$ cat config.mk
export PLATFORM = asap7
export DESIGN_NAME = ir_frame_packer
export DESIGN_NICKNAME = d
export VERILOG_FILES = /design/src/rtl/ir_frame_packer.sv
export SDC_FILE = /design/constraint.sdc
export NUM_CORES = 1
export LEC_CHECK = 0
export BUFFER_PORTS_ARGS = -buffer_cell BUFx2_ASAP7_75t_R
export CAP_MARGIN = 40
export CORE_UTILIZATION = 50
export CORNER = TC
export CTS_CLUSTER_DIAMETER = 50
export CTS_CLUSTER_SIZE = 12
export DETAILED_ROUTE_END_ITERATION = 10
export PLACE_DENSITY_LB_ADDON = 0.12
export SKIP_CTS_REPAIR_TIMING = 1
export SLEW_MARGIN = 0
export SYNTH_ARGS = -nofsm -noshare
export SYNTH_HDL_FRONTEND = slang
export SYNTH_SLANG_ARGS = --single-unit
$ cat constraint.sdc
# times in ps, capacitances in fF
create_clock -name clk -period 810 [get_ports clk]
set_input_delay 121.5 -clock clk [delete_from_list [all_inputs] [get_ports clk]]
set_output_delay 121.5 -clock clk [all_outputs]
set_load 1 [all_outputs]
$ cat src/rtl/ir_frame_packer.sv
// ir_frame_packer: gathers payload bytes from a byte stream and emits framed
// packets (SYNC0, SYNC1, ADDR hi, ADDR lo, LEN, payload) one byte at a time to a
// UART transmitter using a valid/done handshake. A partial payload is flushed
// as a short frame after TIMEOUT_CYC idle cycles (0 disables the flush).
// Optional macro IR_FRAME_CHECKSUM_EN appends CHK = LEN ^ payload bytes.
module ir_frame_packer #(
  parameter int          PAYLOAD_LEN = 4,
  parameter logic [7:0]  SYNC0       = 8'hFA,
  parameter logic [7:0]  SYNC1       = 8'hF1,
  parameter logic [15:0] ADDR        = 16'h0001,
  parameter int          TIMEOUT_CYC = 1000
) (
  input  logic       clk,
  input  logic       rst,
  input  logic       in_valid,
  input  logic [7:0] in_data,
  output logic       in_ready,
  output logic       tx_valid,
  output logic [7:0] tx_data,
  input  logic       tx_done,
  output logic       busy,
  output logic       frame_done
);

`ifdef IR_FRAME_CHECKSUM_EN
  localparam logic [4:0] CHK_BYTES = 5'd1;
`else
  localparam logic [4:0] CHK_BYTES = 5'd0;
`endif

  // Idle counter only needs to reach TIMEOUT_CYC-1.
  localparam int          TW      = (TIMEOUT_CYC > 1) ? $clog2(TIMEOUT_CYC) : 1;
  localparam logic [TW-1:0] TO_LAST = (TIMEOUT_CYC > 0) ? TW'(TIMEOUT_CYC - 1) : '0;
  localparam logic [3:0]  PLEN    = 4'(PAYLOAD_LEN);

  typedef enum logic [1:0] {S_IDLE, S_COLLECT, S_LOAD, S_WAIT} state_t;

  state_t          state_q, state_d;
  logic [3:0]      count_q, count_d;
  logic [3:0]      len_q, len_d;
  logic [4:0]      idx_q, idx_d;
  logic [TW-1:0]   idle_q, idle_d;
  logic [7:0]      tx_data_q, tx_data_d;
  logic [7:0]      xor_q, xor_d;

  logic [7:0]      buf_q [0:15];
  logic            buf_we;
  logic [3:0]      buf_waddr;

  logic            accept;
  logic [4:0]      last_idx;
  logic [4:0]      nxt_idx;
  logic [4:0]      pidx_full;
  logic [7:0]      sel_byte;

  assign accept   = in_valid & in_ready;
  // Index of the final byte in the current frame (header is 5 bytes).
  assign last_idx = 5'd4 + {1'b0, len_q} + CHK_BYTES;

  // Select the frame byte that follows the one currently on the wire.
  always_comb begin
    nxt_idx   = idx_q + 5'd1;
    pidx_full = nxt_idx - 5'd5;
    sel_byte  = 8'h00;
    case (nxt_idx)
      5'd0: sel_byte = SYNC0;
      5'd1: sel_byte = SYNC1;
      5'd2: sel_byte = ADDR[15:8];
      5'd3: sel_byte = ADDR[7:0];
      5'd4: sel_byte = {4'h0, len_q};
      default: begin
        if (pidx_full < {1'b0, len_q}) begin
          sel_byte = buf_q[pidx_full[3:0]];
        end else begin
          sel_byte = {4'h0, len_q} ^ xor_q;
        end
      end
    endcase
  end

  // Next-state and output decode for the collect/transmit FSM.
  always_comb begin
    state_d    = state_q;
    count_d    = count_q;
    len_d      = len_q;
    idx_d      = idx_q;
    idle_d     = idle_q;
    tx_data_d  = tx_data_q;
    xor_d      = xor_q;
    buf_we     = 1'b0;
    buf_waddr  = count_q;
    frame_done = 1'b0;
    in_ready   = (state_q == S_IDLE) || (state_q == S_COLLECT);
    tx_valid   = (state_q == S_LOAD);
    busy       = (state_q == S_LOAD) || (state_q == S_WAIT);
    tx_data    = tx_data_q;

    case (state_q)
      S_IDLE: begin
        idx_d = 5'd0;
        if (accept) begin
          buf_we    = 1'b1;
          buf_waddr = 4'd0;
          count_d   = 4'd1;
          xor_d     = in_data;
          idle_d    = '0;
          if (PLEN == 4'd1) begin
            state_d   = S_LOAD;
            len_d     = 4'd1;
            tx_data_d = SYNC0;
          end else begin
            state_d = S_COLLECT;
          end
        end
      end
      S_COLLECT: begin
        if (accept) begin
          buf_we    = 1'b1;
          buf_waddr = count_q;
          count_d   = count_q + 4'd1;
          xor_d     = xor_q ^ in_data;
          idle_d    = '0;
          if (count_q + 4'd1 == PLEN) begin
            state_d   = S_LOAD;
            len_d     = PLEN;
            idx_d     = 5'd0;
            tx_data_d = SYNC0;
          end
        end else if (TIMEOUT_CYC != 0) begin
          if (idle_q == TO_LAST) begin
            // Flush the partial payload as a short frame.
            state_d   = S_LOAD;
            len_d     = count_q;
            idx_d     = 5'd0;
            idle_d    = '0;
            tx_data_d = SYNC0;
          end else begin
            idle_d = idle_q + 1'b1;
          end
        end
      end
      S_LOAD: begin
        state_d = S_WAIT;
      end
      S_WAIT: begin
        if (tx_done) begin
          if (idx_q == last_idx) begin
            frame_done = 1'b1;
            state_d    = S_IDLE;
            count_d    = 4'd0;
            idx_d      = 5'd0;
          end else begin
            idx_d     = nxt_idx;
            tx_data_d = sel_byte;
            state_d   = S_LOAD;
          end
        end
      end
      default: state_d = S_IDLE;
    endcase
  end

  // State and control registers, cleared by the asynchronous reset.
  always_ff @(posedge clk or negedge rst) begin
    if (!rst) begin
      state_q   <= S_IDLE;
      count_q   <= 4'd0;
      len_q     <= 4'd0;
      idx_q     <= 5'd0;
      idle_q    <= '0;
      tx_data_q <= 8'h00;
      xor_q     <= 8'h00;
    end else begin
      state_q   <= state_d;
      count_q   <= count_d;
      len_q     <= len_d;
      idx_q     <= idx_d;
      idle_q    <= idle_d;
      tx_data_q <= tx_data_d;
      xor_q     <= xor_d;
    end
  end

  // Payload buffer; contents are only meaningful below count, so no reset.
  always_ff @(posedge clk) begin
    if (buf_we) begin
      buf_q[buf_waddr] <= in_data;
    end
  end

endmodule
# Word-level counts from Yosys, hierarchy flattened
# Memories as Yosys holds them, arrays and structs flattened.
# Index checks and enable logic that the tools add are counted.
op_classes:
  add_sub_neg: 5
  mul: 0
  div: 0
  n_lt_le_gt_ge: 1
  eq_ne: 18
  shifts: 0
  muxes: 45
  n_bitwise: 3
  n_reduce_logical: 16
op_table:
  columns: ["operator", "n"]
  rows:
  - ["8-bit 2-to-1 mux", 8]
  - ["8-bit case mux with 5 select lines", 1]
  - ["4-bit 2-to-1 mux", 9]
  - ["8-bit case mux with 2 select lines", 2]
  - ["10-bit 2-to-1 mux", 3]
  - ["5-bit 2-to-1 mux", 5]
  - ["10-bit case mux with 2 select lines", 1]
  - ["5-bit case mux with 3 select lines", 1]
  - ["2-bit 2-to-1 mux", 6]
  - ["4-bit case mux with 3 select lines", 1]
  - ["10-bit by 1-bit adder with 10-bit output, second input constant", 1]
  - ["10-bit equality test, second input constant", 1]
  - ["5-bit by 2-bit equality test with 1-bit output, second input constant", 2]
  - ["5-bit AND reduction", 2]
  - ["2-bit inequality test, second input constant", 4]
  - ["2-bit case mux with 4 select lines", 1]
  - ["4-bit AND reduction", 2]
  - ["4-bit by 8-bit bitwise XOR with 8-bit output", 1]
  - ["8-bit bitwise XOR", 1]
  - ["1-bit 2-to-1 mux", 7]
  - ["3-bit by 2-bit inequality test with 1-bit output, second input constant", 2]
  - ["3-bit AND reduction", 2]
  - ["2-bit nonzero test", 3]
  - ["3-bit by 4-bit adder with 5-bit output, first input constant", 1]
  - ["other kinds (18)", 21]
totals:
  register_bits: 41
  latch_bits: 0
  ram_bits: 128
  romBits: 0
  inputBits: 12
  out_inout_bits: 12
  elab_cells: 96
  mem_count: 1
mem_list:
  columns: ["memory", "words", "width", "read_ports", "rd_clocked_by_memory_dff", "wr", "line_no", "source"]
  rows:
  - ["buf_q", 16, 8, 1, 0, 1, "46", "logic [7:0] buf_q [0:15];"]

# Logic depth before layout (Yosys ltp)
# Gate-level depths: netlist of the first run.
depth:
  depth_word: 8
  depth_mapped: 8
  depth_no_buf: 6

# Worst setup path after synthesis of the first run
# Ideal clock, no wire load.
synth_path:
  path_type: "reg2reg"
  start: "register idle_q[7]"
  end: "register tx_data_q[1] (netlist: tx_data[1])"
  arrival_ps: 332.7
  slack_ps: 456.8
  stages_incl_launch_ff: 9
  synth_period_minus_slack_ps: 353.2
  cell_sequence: "DFFASRHQNx1 BUFx6f OR4x1 OR5x2 NAND3x2 AND4x1 BUFx6f AND4x1 AO221x2"
synth_between:
  elab_chain_cells: 3
synth_lines:
  columns: ["item", "line_no", "source"]
  rows:
  - ["from (decl)", "42", "logic [TW-1:0] idle_q, idle_d;"]
  - ["from (signal assigned)", "178", "idle_q <= idle_d;"]
  - ["10-bit equality test", "130", "if (idle_q == TO_LAST) begin"]
  - ["3-bit by 2-bit inequality test with 1-bit output (no line)", null, null]
  - ["5-bit AND reduction (no line)", null, null]
  - ["to (signal assigned)", "179", "tx_data_q <= tx_data_d;"]
  - ["to (decl)", "43", "logic [7:0] tx_data_q, tx_data_d;"]
# No other way between the ends.
# A chain may end at the register's enable or synchronous reset.

# Final worst setup path of the first run
layout_path:
  start: "register idx_q[2]"
  end: "output port frame_done"
layout_between:
  elab_chain_cells: 4
layout_lines:
  columns: ["item", "line_no", "source"]
  rows:
  - ["from (decl)", "41", "logic [4:0] idx_q, idx_d;"]
  - ["from (signal assigned)", "177", "idx_q <= idx_d;"]
  - ["5-bit equality test", "147", "if (idx_q == last_idx) begin"]
  - ["1-bit 2-to-1 mux", "147", null]
  - ["1-bit 2-to-1 mux", "146", "if (tx_done) begin"]
  - ["1-bit 2-to-1 mux", "98", "case (state_q)"]
  - ["to (decl)", "22", "output logic frame_done"]
# No other way between the ends.

==> results of run 1 <==
==> worst max path at each step <==
stage               slack (ps)             startpoint                endpoint
finish                     217   idx_q[2]$_DFFE_PN0P_              frame_done
global route               197   idx_q[2]$_DFFE_PN0P_              frame_done
CTS                        221   idx_q[2]$_DFFE_PN0P_              frame_done
detailed placement         315   idx_q[2]$_DFFE_PN0P_              frame_done
global placement           317   idx_q[2]$_DFFE_PN0P_              frame_done
floorplan                  457  idle_q[7]$_DFFE_PN0P_  tx_data[1]$_DFFE_PN0P_
==> where the power goes <==
| part | switching, mW | internal (mW) |
|---|---|---|
| combinational | 0.178 | 0.173 |
| clock | 0.116 | 0.101 |
| sequential | 0.0351 | 0.271 |
| total | 0.329 | 0.545 |
==> state kept, by name, indices dropped and copies added, names as in the netlist <==
register	cells
buf_q	128
idle_q	10
tx_data	8
xor_q	8
idx_q	5
count_q	4
len_q	4
state_q	2
==> routing by layer <==
| metal | up-vias | track usage | wire [um] |
|---|---|---|---|
| M1 | 3377 | - | - |
| M7 | - | 0 | 0 |
| M3 | 358 | 0.193 | 1290 |
| M5 | 0 | 0.0151 | 31 |
| M2 | 4906 | 0.260 | 1170 |
| M6 | 0 | 0 | 0 |
| M4 | 42 | 0.0173 | 169 |
==> worst min-delay path: stages <==
cell and delay, ps:
BUFx2 16, AND2x2 21, AOI21x1 8
==> cell type report <==
cell class / instances / area [um^2] / area share
multi-input cells: 658 / 66.1 / 0.483
clock buffers: 17 / 3.37 / 0.0246
clock inverters: 15 / 2.78 / 0.0203
inverters: 96 / 4.20 / 0.0307
repair buffers: 28 / 2.35 / 0.0171
flip-flops and latches: 169 / 52.9 / 0.386
well taps: 118 / 3.44 / 0.0251
tie cells: 41 / 1.79 / 0.0131
==> synthesized netlist by cell type (all sizes together) <==
cell type and instances:
AND2 28, AND3 20, AND4 8, AND5 3, AO21 86, AO211 2
AO22 1, AO221 10, AO222 2, AO31 1, AO32 5, AOI21 6
AOI211 4, AOI221 2, BUF 82, DFFASRHQN 41, DFFHQN 128, INV 96
NAND2 130, NAND3 1, NOR2 72, NOR3 1, OA21 110, OA211 54
OA22 1, OA222 1, OA31 4, OAI21 17, OAI22 5, OR2 17
OR3 34, OR4 23, OR5 2, TIEHI 1, XNOR2 1, XOR2 7
==> kinds of logic (layout without fill, tap and decap cells) <==
logic type / Yosys count / after routing / share of synthesized area
xor gates and xnor gates: 8 / 8 / 0.00991
AOI/OAI and AO/OA: 311 / 311 / 0.263
buffers and inverters: 178 / 156 / 0.0807
and+or+nand+nor: 339 / 339 / 0.238
DFF: 169 / 169 / 0.408
other: 1 / 41 / 0.000338
==> reports/qor.csv, run 1 <==
stage;metric;value;unit
outcome;outcome;completed;
sta;clock skew;8.40;ps
placement;Placer Congestion;0.580;
critical_path;CP endpoint kind;primary output;
route;via count;8683;
critical_path;slowest CP cell;DFFASRHQNx1;
synthesis;largest cells by area after synthesis;DFFHQNx1 29%, DFFASRHQNx1 12%, NAND2x1 8.8%;
cts;clk slew on worst S/H paths;20;ps
worst_hold_path;Hold Path End;state_q[1]$_DFFE_PN0P_;
critical_path;crit-path max cell delay;138;ps
die;Die H;18.1;um
sta;final worst slack;217;ps
critical_path;RR Endpoint;tx_data[5]$_DFFE_PN0P_;
critical_path;Reg2Reg Launch Point;state_q[0]$_DFFE_PN0P_;
synthesis;Yosys reg bits;169;
cts;Max Root-Sink Buffers;2;
finish;Syn-to-layout area delta;5.76;%
synthesis;Seq/Total Area, Yosys;0.408;
finish;Post-Layout Cell Count;1142;
placement;port bufs;23;
critical_path;Top delay family on crit path;flip-flops;
die;Ports;24;
power;Total Power;0.874;mW
synthesis;Post-Synthesis Cells;1006;
route;wire per inst;2.33;um
placement;# placed instances;1110;
worst_hold_path;Hold Path Class;primary input to flop;
sta;Tmin final;593;ps
route;Vias/cell;7.60;
finish;ANT cells;0;
finish;commonest non-fill, non-tap cell in the layout;NAND2x1;
critical_path;CP Depth;6;
critical_path;Crit path required time;689;ps
synthesis;Syn. warnings;1;
route;DRC viols;0;
route;TritonRoute pass-1 iters;4;
power;Worst VDD drop;2240;uV
critical_path;Worst Path Class, Setup;flop to primary output;
grt;largest net degree at the start of global routing;42;
placement;post-DP HPWL;1780;um
synthesis;post-synth top area share;0.288;
finish;Post-Route Utilization;0.536;
die;core footprint;255;um^2
cts;CTS Sinks;169;
placement;pre-CTS setup slack;315;ps
critical_path;Worst R2R Setup Slack;331;ps
worst_hold_path;hold depth;3;
power;Power Density;6380;mW/mm^2
critical_path;Bufs and invs on worst path;2;
critical_path;Critical Path AT;472;ps
grt;GRT Util Overall;0.0992;
finish;share of layout cells above drive strength 1;0.288;
worst_hold_path;min-delay src;tx_done;
route;WL final;2660;um
critical_path;reg2reg path depth;6;
cts;Root Buffer;BUFx4;
finish;most frequent cells in the layout;130 x NAND2x1, 128 x DFFHQNx1, 110 x OA21x2;
sta;Fin Hold WS;63.8;ps
die;# rows;59;
power;leakage;121;nW
cts;TritonCTS Buffers;17;
run;Max-Cap Viols;0;
grt;vias in the first global route;7362;
cts;CTS tree;built;
sta;worst slew pin tran;225;ps
critical_path;CP Max Fanout;28;
sta;final setup fails;0;
finish;design area;137;um^2
cts;Clk Latency, worst-skew pair;89;ps
sta;Max Transition Viols Final;0;
critical_path;CP Cell Sequence;INVx1 -> AO221x1 -> OR2x2 -> AOI21x1 -> AND2x2 -> BUFx2;
sta;Rel. slew slack;0.298;
die;Initial Utilization;0.507;
sta;total negative setup slack;0;ps
critical_path;element type at the critical path start;flop;
route;DRT antenna net count;0;
grt;gr ovfl total;0;
synthesis;distinct cell type count after synthesis;45;
sta;f_max;1.69;GHz
grt;first-pass GRT wire length;4070;um
synthesis;Post-Synthesis Cell Area;129;um^2
synthesis;leading area contributor after synthesis;DFFHQNx1;
die;die area;327;um^2
sta;final hold violations;0;
route;initial DRC count;185;
die;Die Span X;18.1;um
cts;Max H-tree Level;4;
finish;FILL cells;1364;
finish;layout net count;1023;
sta;period utilization;0.733;
synthesis;Avg Cell Area, Syn;0.129;um^2
sta;RSZ-0062 raised after global routing;false;
placement;placed inst area;131;um^2
(Power assumes the default switching activity.)
==> run 2: changes to the inputs <==
--- a/config.mk
+++ b/config.mk
@@ -5,6 +5,7 @@
 export SDC_FILE = /design/constraint.sdc
 export NUM_CORES = 1
 export LEC_CHECK = 0
+export ABC_AREA = 1
 export BUFFER_PORTS_ARGS = -buffer_cell BUFx2_ASAP7_75t_R
 export CAP_MARGIN = 40
 export CORE_UTILIZATION = 50
==> constraint.sdc (replaced) <==
# times in ps, capacitances in fF
create_clock -name clk -period 559 [get_ports clk]
set_input_delay 83.85 -clock clk [delete_from_list [all_inputs] [get_ports clk]]
set_output_delay 83.85 -clock clk [all_outputs]
set_load 1 [all_outputs]
==> run 2 against run 1 <==
  * Register-to-register slack worse by 200 ps
  * Synthesized area down 2.1%
  * Combinational power up 56%
  * Critical path type unchanged
  * Final area down 1.1%
  * Hold slack worse by 38 ps
  * Critical path depth up 1
  * Routed wire length down 1.4%
  * Flip-flop and latch count unchanged
  * Die area down 1.8%
  * Non-clock buffer count up 4
  * Via count down 6.6%
==> reports/qor.csv, run 2 <==
stage;metric;value;unit;change
outcome;outcome;completed;;
route;Vias/cell;7.42;;-2.4%
die;# rows;58;;-1.7%
synthesis;leading area contributor after synthesis;DFFHQNx1;;
finish;FILL cells;1310;;-4.0%
critical_path;RR Endpoint;tx_data[0]$_DFFE_PN0P_;;
power;clock network fraction of total power;0.230;;-0.018
synthesis;Post-Synthesis Cells;933;;-7.3%
placement;port bufs;23;;unchanged
route;via count;8110;;-6.6%
cts;Max H-tree Level;4;;unchanged
synthesis;xor-xnor portion of the synthesized cell area;0.0202;;+0.0103
placement;Placer Congestion;0.575;;-0.98%
cts;Clk Latency, worst-skew pair;87;ps;-2 ps
die;Ports;24;;unchanged
synthesis;Syn. warnings;1;;unchanged
sta;Max Transition Viols Final;0;;unchanged
synthesis;largest cells by area after synthesis;DFFHQNx1 29%, DFFASRHQNx1 12%, NOR2x1 11%;;
route;DRT antenna net count;0;;unchanged
route;M3 WL post-DR;1260;um;-2.0%
finish;Most flops, register;buf_q;;
sta;period utilization;0.886;;
critical_path;element type at the critical path start;flop;;
power;Worst VDD drop;4630;uV;+110%
critical_path;CP Max Fanout;11;;-61%
placement;placed inst area;129;um^2;-1.3%
route;WL final;2630;um;-1.4%
placement;# placed instances;1059;;-4.6%
die;Die H;17.9;um;-0.92%
cts;Root Buffer;BUFx4;;
synthesis;post-synth top area share;0.294;;+0.00607
sta;worst slew pin tran;195;ps;-29.6 ps
cts;CTS tree;built;;
finish;share of layout cells above drive strength 1;0.197;;-0.0916
power;internal power;0.824;mW;+51%
cts;clk slew on worst S/H paths;18;ps;-2 ps
grt;first-pass GRT wire length;4040;um;-0.61%
synthesis;Compound-Gate Fraction of Synth Area;0.271;;+0.00852
synthesis;main combinational cell family by area after synthesis;compound AO/OA/AOI/OAI gates;;
grt;largest net degree at the start of global routing;42;;unchanged
critical_path;Worst Path Class, Setup;flop to primary output;;
route;M4 wire len;200;um;+18%
sta;final worst slack;63.9;ps;-153 ps
placement;pre-CTS setup slack;138;ps;-177 ps
finish;Regs by FF count;buf_q x128, idle_q x10;;
synthesis;most common cell in the netlist;NOR2x1;;
power;Seq pwr share;0.366;;+0.015
finish;Post-Route Utilization;0.545;;+0.00893
power;Total Power;1.35;mW;+55%
sta;Rel. slew slack;0.391;;+0.0925
critical_path;Crit path required time;475;ps;-213 ps
finish;max FFs per register;128;;unchanged
power;NetSw;0.530;mW;+61%
cts;CTS Sinks;169;;unchanged
finish;ANT cells;0;;unchanged
critical_path;Worst R2R Setup Slack;132;ps;-198 ps
finish;design area;135;um^2;-1.1%
route;M2 Wirelength;1130;um;-3.5%
power;Power Density;10000;mW/mm^2;+57%
synthesis;Seq/Total Area, Yosys;0.417;;+0.00860
synthesis;Post-Synthesis Cell Area;127;um^2;-2.1%
cts;TritonCTS Buffers;17;;unchanged
synthesis;adder-cell share of the synthesized area;0;;unchanged
die;die area;321;um^2;-1.8%
sta;Fin Hold WS;26.1;ps;-37.7 ps
power;leakage;114;nW;-5.3%
power;Sw Share;0.391;;+0.0152
grt;gr ovfl total;0;;unchanged
synthesis;FFs w/ async S/R, synth;0.243;;unchanged
die;core footprint;249;um^2;-2.7%
finish;most frequent cells in the layout;154 x NOR2x1, 128 x DFFHQNx1, 122 x AO21x1;;
critical_path;reg2reg path depth;10;;+4
run;Max-Cap Viols;0;;unchanged
route;initial DRC count;122;;-34%
worst_hold_path;Hold Path Class;primary input to asynchronous set/reset pin;;
sta;final hold violations;0;;unchanged
synthesis;prevailing post-synth register cell;DFFHQNx1;;
grt;vias in the first global route;7198;;-2.2%
sta;f_max;2.02;GHz;
power;combinational share of power;0.404;;+0.003
die;Initial Utilization;0.510;;+0.00326
sta;RSZ-0062 raised after global routing;false;;
synthesis;most common library cells after synthesis;154 x NOR2x1, 128 x DFFHQNx1, 122 x AO21x1, 72 x NAND2x1, 59 x INVx1;;
synthesis;Yosys reg bits;169;;unchanged
placement;post-DP HPWL;1810;um;+1.6%
sta;Tmin final;495;ps;
sta;clock skew;7.18;ps;-1.22 ps
finish;commonest non-fill, non-tap cell in the layout;NOR2x1;;
route;TritonRoute pass-1 iters;4;;unchanged
finish;Post-Layout Cell Count;1093;;-4.3%
synthesis;distinct cell type count after synthesis;37;;-18%
critical_path;CP endpoint kind;primary output;;
sta;final setup fails;0;;unchanged
die;Die Span X;17.9;um;-0.92%
route;DRC viols;0;;unchanged
critical_path;Critical Path AT;411;ps;-61 ps
route;wire per inst;2.40;um;+3.0%
finish;layout net count;976;;-4.6%
synthesis;post-synthesis simple-gate area fraction;0.223;;-0.0148
sta;total negative setup slack;0;ps;unchanged
grt;GRT Util Overall;0.100;;+0.00114
cts;Max Root-Sink Buffers;2;;unchanged
critical_path;Reg2Reg Launch Point;idx_q[0]$_DFFE_PN0P_;;
finish;Syn-to-layout area delta;6.83;%;
synthesis;Avg Cell Area, Syn;0.136;um^2;+5.6%
==> run 2: routing by layer <==
layer	share of wire	up-vias	GRT usage
M4	0.076	30	0.0190
M3	0.48	413	0.195
M7	0	-	0
M1	-	3137	-
M2	0.43	4527	0.261
M6	0.0011	0	0
M5	0.010	3	0.0150
==> run 2: critical path, cell delays in order, from the launching register on <==
cell	delay [ps]
DFFASRHQNx1	107
INVx2	60
NOR2x1	25
NOR2x1	22
NAND3x1	15
OR3x1	46
NOR2x1	23
BUFx2	24
==> run 2: worst max-delay path by stage <==
| stage | slack (ps) | startpoint | end |
|---|---|---|---|
| 2_1_floorplan | 235 | idx_q[2]$_DFFE_PN0P_ | tx_data[5]$_DFFE_PN0P_ |
| 3_3_place_gp | 145 | idx_q[0]$_DFFE_PN0P_ | tx_data[0]$_DFFE_PN0P_ |
| 3_5_place_dp | 138 | idx_q[0]$_DFFE_PN0P_ | tx_data[0]$_DFFE_PN0P_ |
| 4_1_cts | 64 | idx_q[0]$_DFFE_PN0P_ | frame_done |
| 5_1_grt | 48 | idx_q[0]$_DFFE_PN0P_ | frame_done |
| 6_report | 64 | idx_q[0]$_DFFE_PN0P_ | frame_done |
==> run 2: layout make-up <==
cell class | count | area (um^2) | share of cell area
Inverter | 69 | 3.35 | 0.0248
Clock buffer | 20 | 3.95 | 0.0292
Tie cell | 41 | 1.79 | 0.0132
Clock inverter | 12 | 2.08 | 0.0154
Tap cell | 116 | 3.38 | 0.0250
Sequential cell | 169 | 52.9 | 0.390
Multi-Input combinational cell | 634 | 65.2 | 0.482
Timing Repair Buffer | 32 | 2.76 | 0.0203
==> run 2: power groups by stage <==
stage / clock network (mW) / logic (mW) / registers, mW
floorplan: 0 / 0.506 / 0.476
global placement: 0 / 0.544 / 0.509
detailed placement: 0 / 0.545 / 0.508
CTS: 0.314 / 0.548 / 0.496
global route: 0.325 / 0.575 / 0.499
finish: 0.311 / 0.547 / 0.495
==> run 2: cells by family (layout without fill, tap and decap cells) <==
kind of cell | Yosys count | count (layout)
AO/OA/AOI/OAI | 316 | 316
buffers and inverters | 129 | 133
AND/OR/NAND/NOR | 302 | 302
flip-flops | 169 | 169
XOR/XNOR | 16 | 16
other | 1 | 41
==> run 3: changes to the inputs <==
--- a/config.mk
+++ b/config.mk
@@ -13,7 +13,8 @@
 export CTS_CLUSTER_DIAMETER = 50
 export CTS_CLUSTER_SIZE = 12
 export DETAILED_ROUTE_END_ITERATION = 10
-export PLACE_DENSITY_LB_ADDON = 0.12
+export GPL_TIMING_DRIVEN = 1
+export PLACE_DENSITY = 0.68
 export SKIP_CTS_REPAIR_TIMING = 1
 export SLEW_MARGIN = 0
 export SYNTH_ARGS = -nofsm -noshare
==> run 3 against run 2 <==
  * Register-to-register slack worse by 9 ps
  * Utilization decreased by 0.11 points
  * Clock power up 2%
  * Flip-flop and latch count unchanged
  * Sequential power about the same
  * First-iteration DRC count rose by 41%
  * Final area shrank 0.20%
  * Routed wire length down 5.4%
  * Clock skew is 1.3 ps higher
  * Maximum frequency fell by 2.9%
==> reports/qor.csv, run 3 (same netlist as run 2, synthesis figures left out) <==
stage;metric;value;unit;change
finish;max FFs per register;128;;unchanged
die;Initial Utilization;0.510;;unchanged
placement;Placer Congestion;0.585;;+1.8%
worst_hold_path;Hold Path Class;primary input to flop;;
route;Vias/cell;7.42;;about the same
finish;ANT cells;0;;unchanged
die;die area;321;um^2;unchanged
power;leakage;114;nW;-0.63%
critical_path;element type at the critical path start;flop;;
sta;f_max;1.96;GHz;-2.9%
sta;Max Transition Viols Final;0;;unchanged
sta;total negative setup slack;0;ps;unchanged
finish;area occupied by multi-input gates;65.2;um^2;unchanged
cts;CTS Sinks;169;;unchanged
die;Die Span X;17.9;um;unchanged
route;TritonRoute pass-1 iters;4;;unchanged
finish;FILL cells;1228;;-6.3%
critical_path;Critical Path AT;426;ps;+15 ps
die;core footprint;249;um^2;unchanged
power;Total Power;1.36;mW;+0.15%
critical_path;Worst Path Class, Setup;flop to primary output;;
route;wire per inst;2.28;um;-5.2%
critical_path;CP endpoint kind;primary output;;
cts;TritonCTS Buffers;17;;unchanged
route;M3 WL post-DR;1160;um;-8.2%
route;M4 wire len;188;um;-6.0%
finish;most frequent cells in the layout;154 x NOR2x1, 128 x DFFHQNx1, 122 x AO21x1;;
critical_path;CP Max Fanout;11;;unchanged
route;via count;8096;;-0.17%
power;Power Density;10000;mW/mm^2;+0.35%
sta;Rel. slew slack;0.410;;+0.0189
die;# rows;58;;unchanged
finish;Syn-to-layout area delta;6.61;%;
cts;Root Buffer;BUFx4;;
grt;first-pass GRT wire length;3820;um;-5.4%
route;initial DRC count;172;;+41%
sta;final setup fails;0;;unchanged
placement;# placed instances;1059;;unchanged
route;WL final;2480;um;-5.4%
cts;Max Root-Sink Buffers;2;;unchanged
die;Die H;17.9;um;unchanged
finish;FF+latch area;52.9;um^2;unchanged
finish;commonest non-fill, non-tap cell in the layout;NOR2x1;;
sta;clock skew;8.45;ps;+1.27 ps
die;Ports;24;;unchanged
finish;layout net count;974;;-0.20%
run;Max-Cap Viols;0;;unchanged
cts;CTS tree;built;;
outcome;outcome;completed;;
placement;post-DP HPWL;1690;um;-6.7%
cts;clk slew on worst S/H paths;18;ps;about the same
grt;GRT Util Overall;0.0944;;-0.00591
sta;worst slew pin tran;189;ps;-6.06 ps
grt;largest net degree at the start of global routing;42;;unchanged
sta;Fin Hold WS;28.5;ps;+2.35 ps
grt;gr ovfl total;0;;unchanged
power;Worst VDD drop;4750;uV;+2.6%
sta;RSZ-0062 raised after global routing;false;;
grt;vias in the first global route;7109;;-1.2%
critical_path;Crit path required time;475;ps;about the same
worst_hold_path;hold depth;4;;
finish;Regs by FF count;buf_q x128, idle_q x10;;
route;DRC viols;0;;unchanged
placement;port bufs;23;;unchanged
finish;share of layout cells above drive strength 1;0.195;;-0.00165
sta;period utilization;0.912;;+0.0266
cts;Clk Latency, worst-skew pair;88;ps;about the same
cts;Max H-tree Level;4;;unchanged
finish;Post-Route Utilization;0.544;;-0.00111
route;M2 Wirelength;1100;um;-2.6%
finish;Most flops, register;buf_q;;
sta;final hold violations;0;;unchanged
route;DRT antenna net count;0;;unchanged
finish;Post-Layout Cell Count;1091;;-0.18%
critical_path;reg2reg path depth;10;;unchanged
sta;Tmin final;510;ps;+14.9 ps
run 3: cell count changes in the layout (fill, tap and decap cells not counted):
cell	delta
INVx3	-2
INVx6	+1
INVx4	+1
CKINVDCx5p33	+1
BUFx10	-1
INVx5	-1
CKINVDCx6p67	-1
run 3: area by class of cell:
| class | instances | share of cell area |
|---|---|---|
| Tap cell | 116 | 0.0250 |
| Clock inverter | 11 | 0.0149 |
| Timing Repair Buffer | 30 | 0.0174 |
| Sequential cell | 169 | 0.391 |
| Inverter | 69 | 0.0248 |
| Multi-Input combinational cell | 634 | 0.483 |
| Tie cell | 41 | 0.0133 |
| Clock buffer | 21 | 0.0307 |
run 3: path summary, 6_finish.rpt:
path                                         from                      to  slack (ps)
max                          idx_q[2]$_DFFE_PN0P_              frame_done          49
min reg2reg                buf_q[11][6]$_DFFE_PP_  buf_q[11][6]$_DFFE_PP_          65
min                                       tx_done  state_q[1]$_DFFE_PN0P_          28
min in group asynchronous                     rst  tx_data[3]$_DFFE_PN0P_          30
max reg2reg                  idx_q[2]$_DFFE_PN0P_  tx_data[0]$_DFFE_PN0P_         124
max in group asynchronous                     rst  count_q[0]$_DFFE_PN0P_         482
run 3: metal layers:
layer,up-vias,part of all wire,global-route usage
M3,362,0.47,0.180
M4,35,0.076,0.0177
M6,0,0,0
M1,3133,-,-
M7,-,0,0
M2,4566,0.44,0.248
M5,0,0.013,0.0157
run 3: metrics by stage:
stage                     instance area (um^2)  setup slack [ps]
final                                      135              49.0
after CTS                                  135              47.5
after floorplan                            129               235
after detailed placement                   129               127
after global placement                     129               137
after global routing                       135              35.7
run 3: where the power goes:
group          internal [mW]  leakage, nW  total [mW]  switching, mW
clock                  0.166         7.66       0.318          0.152
sequential             0.429         34.2       0.492         0.0625
combinational          0.231         71.8       0.546          0.315
run 3: critical path: stages, from the launching register on:
cell and delay (ps):
DFFASRHQNx1 103, INVx2 63, NAND2x1 35, OA21x2 29
NAND3x1 11, OR3x1 48, NOR2x1 23, BUFx2 24
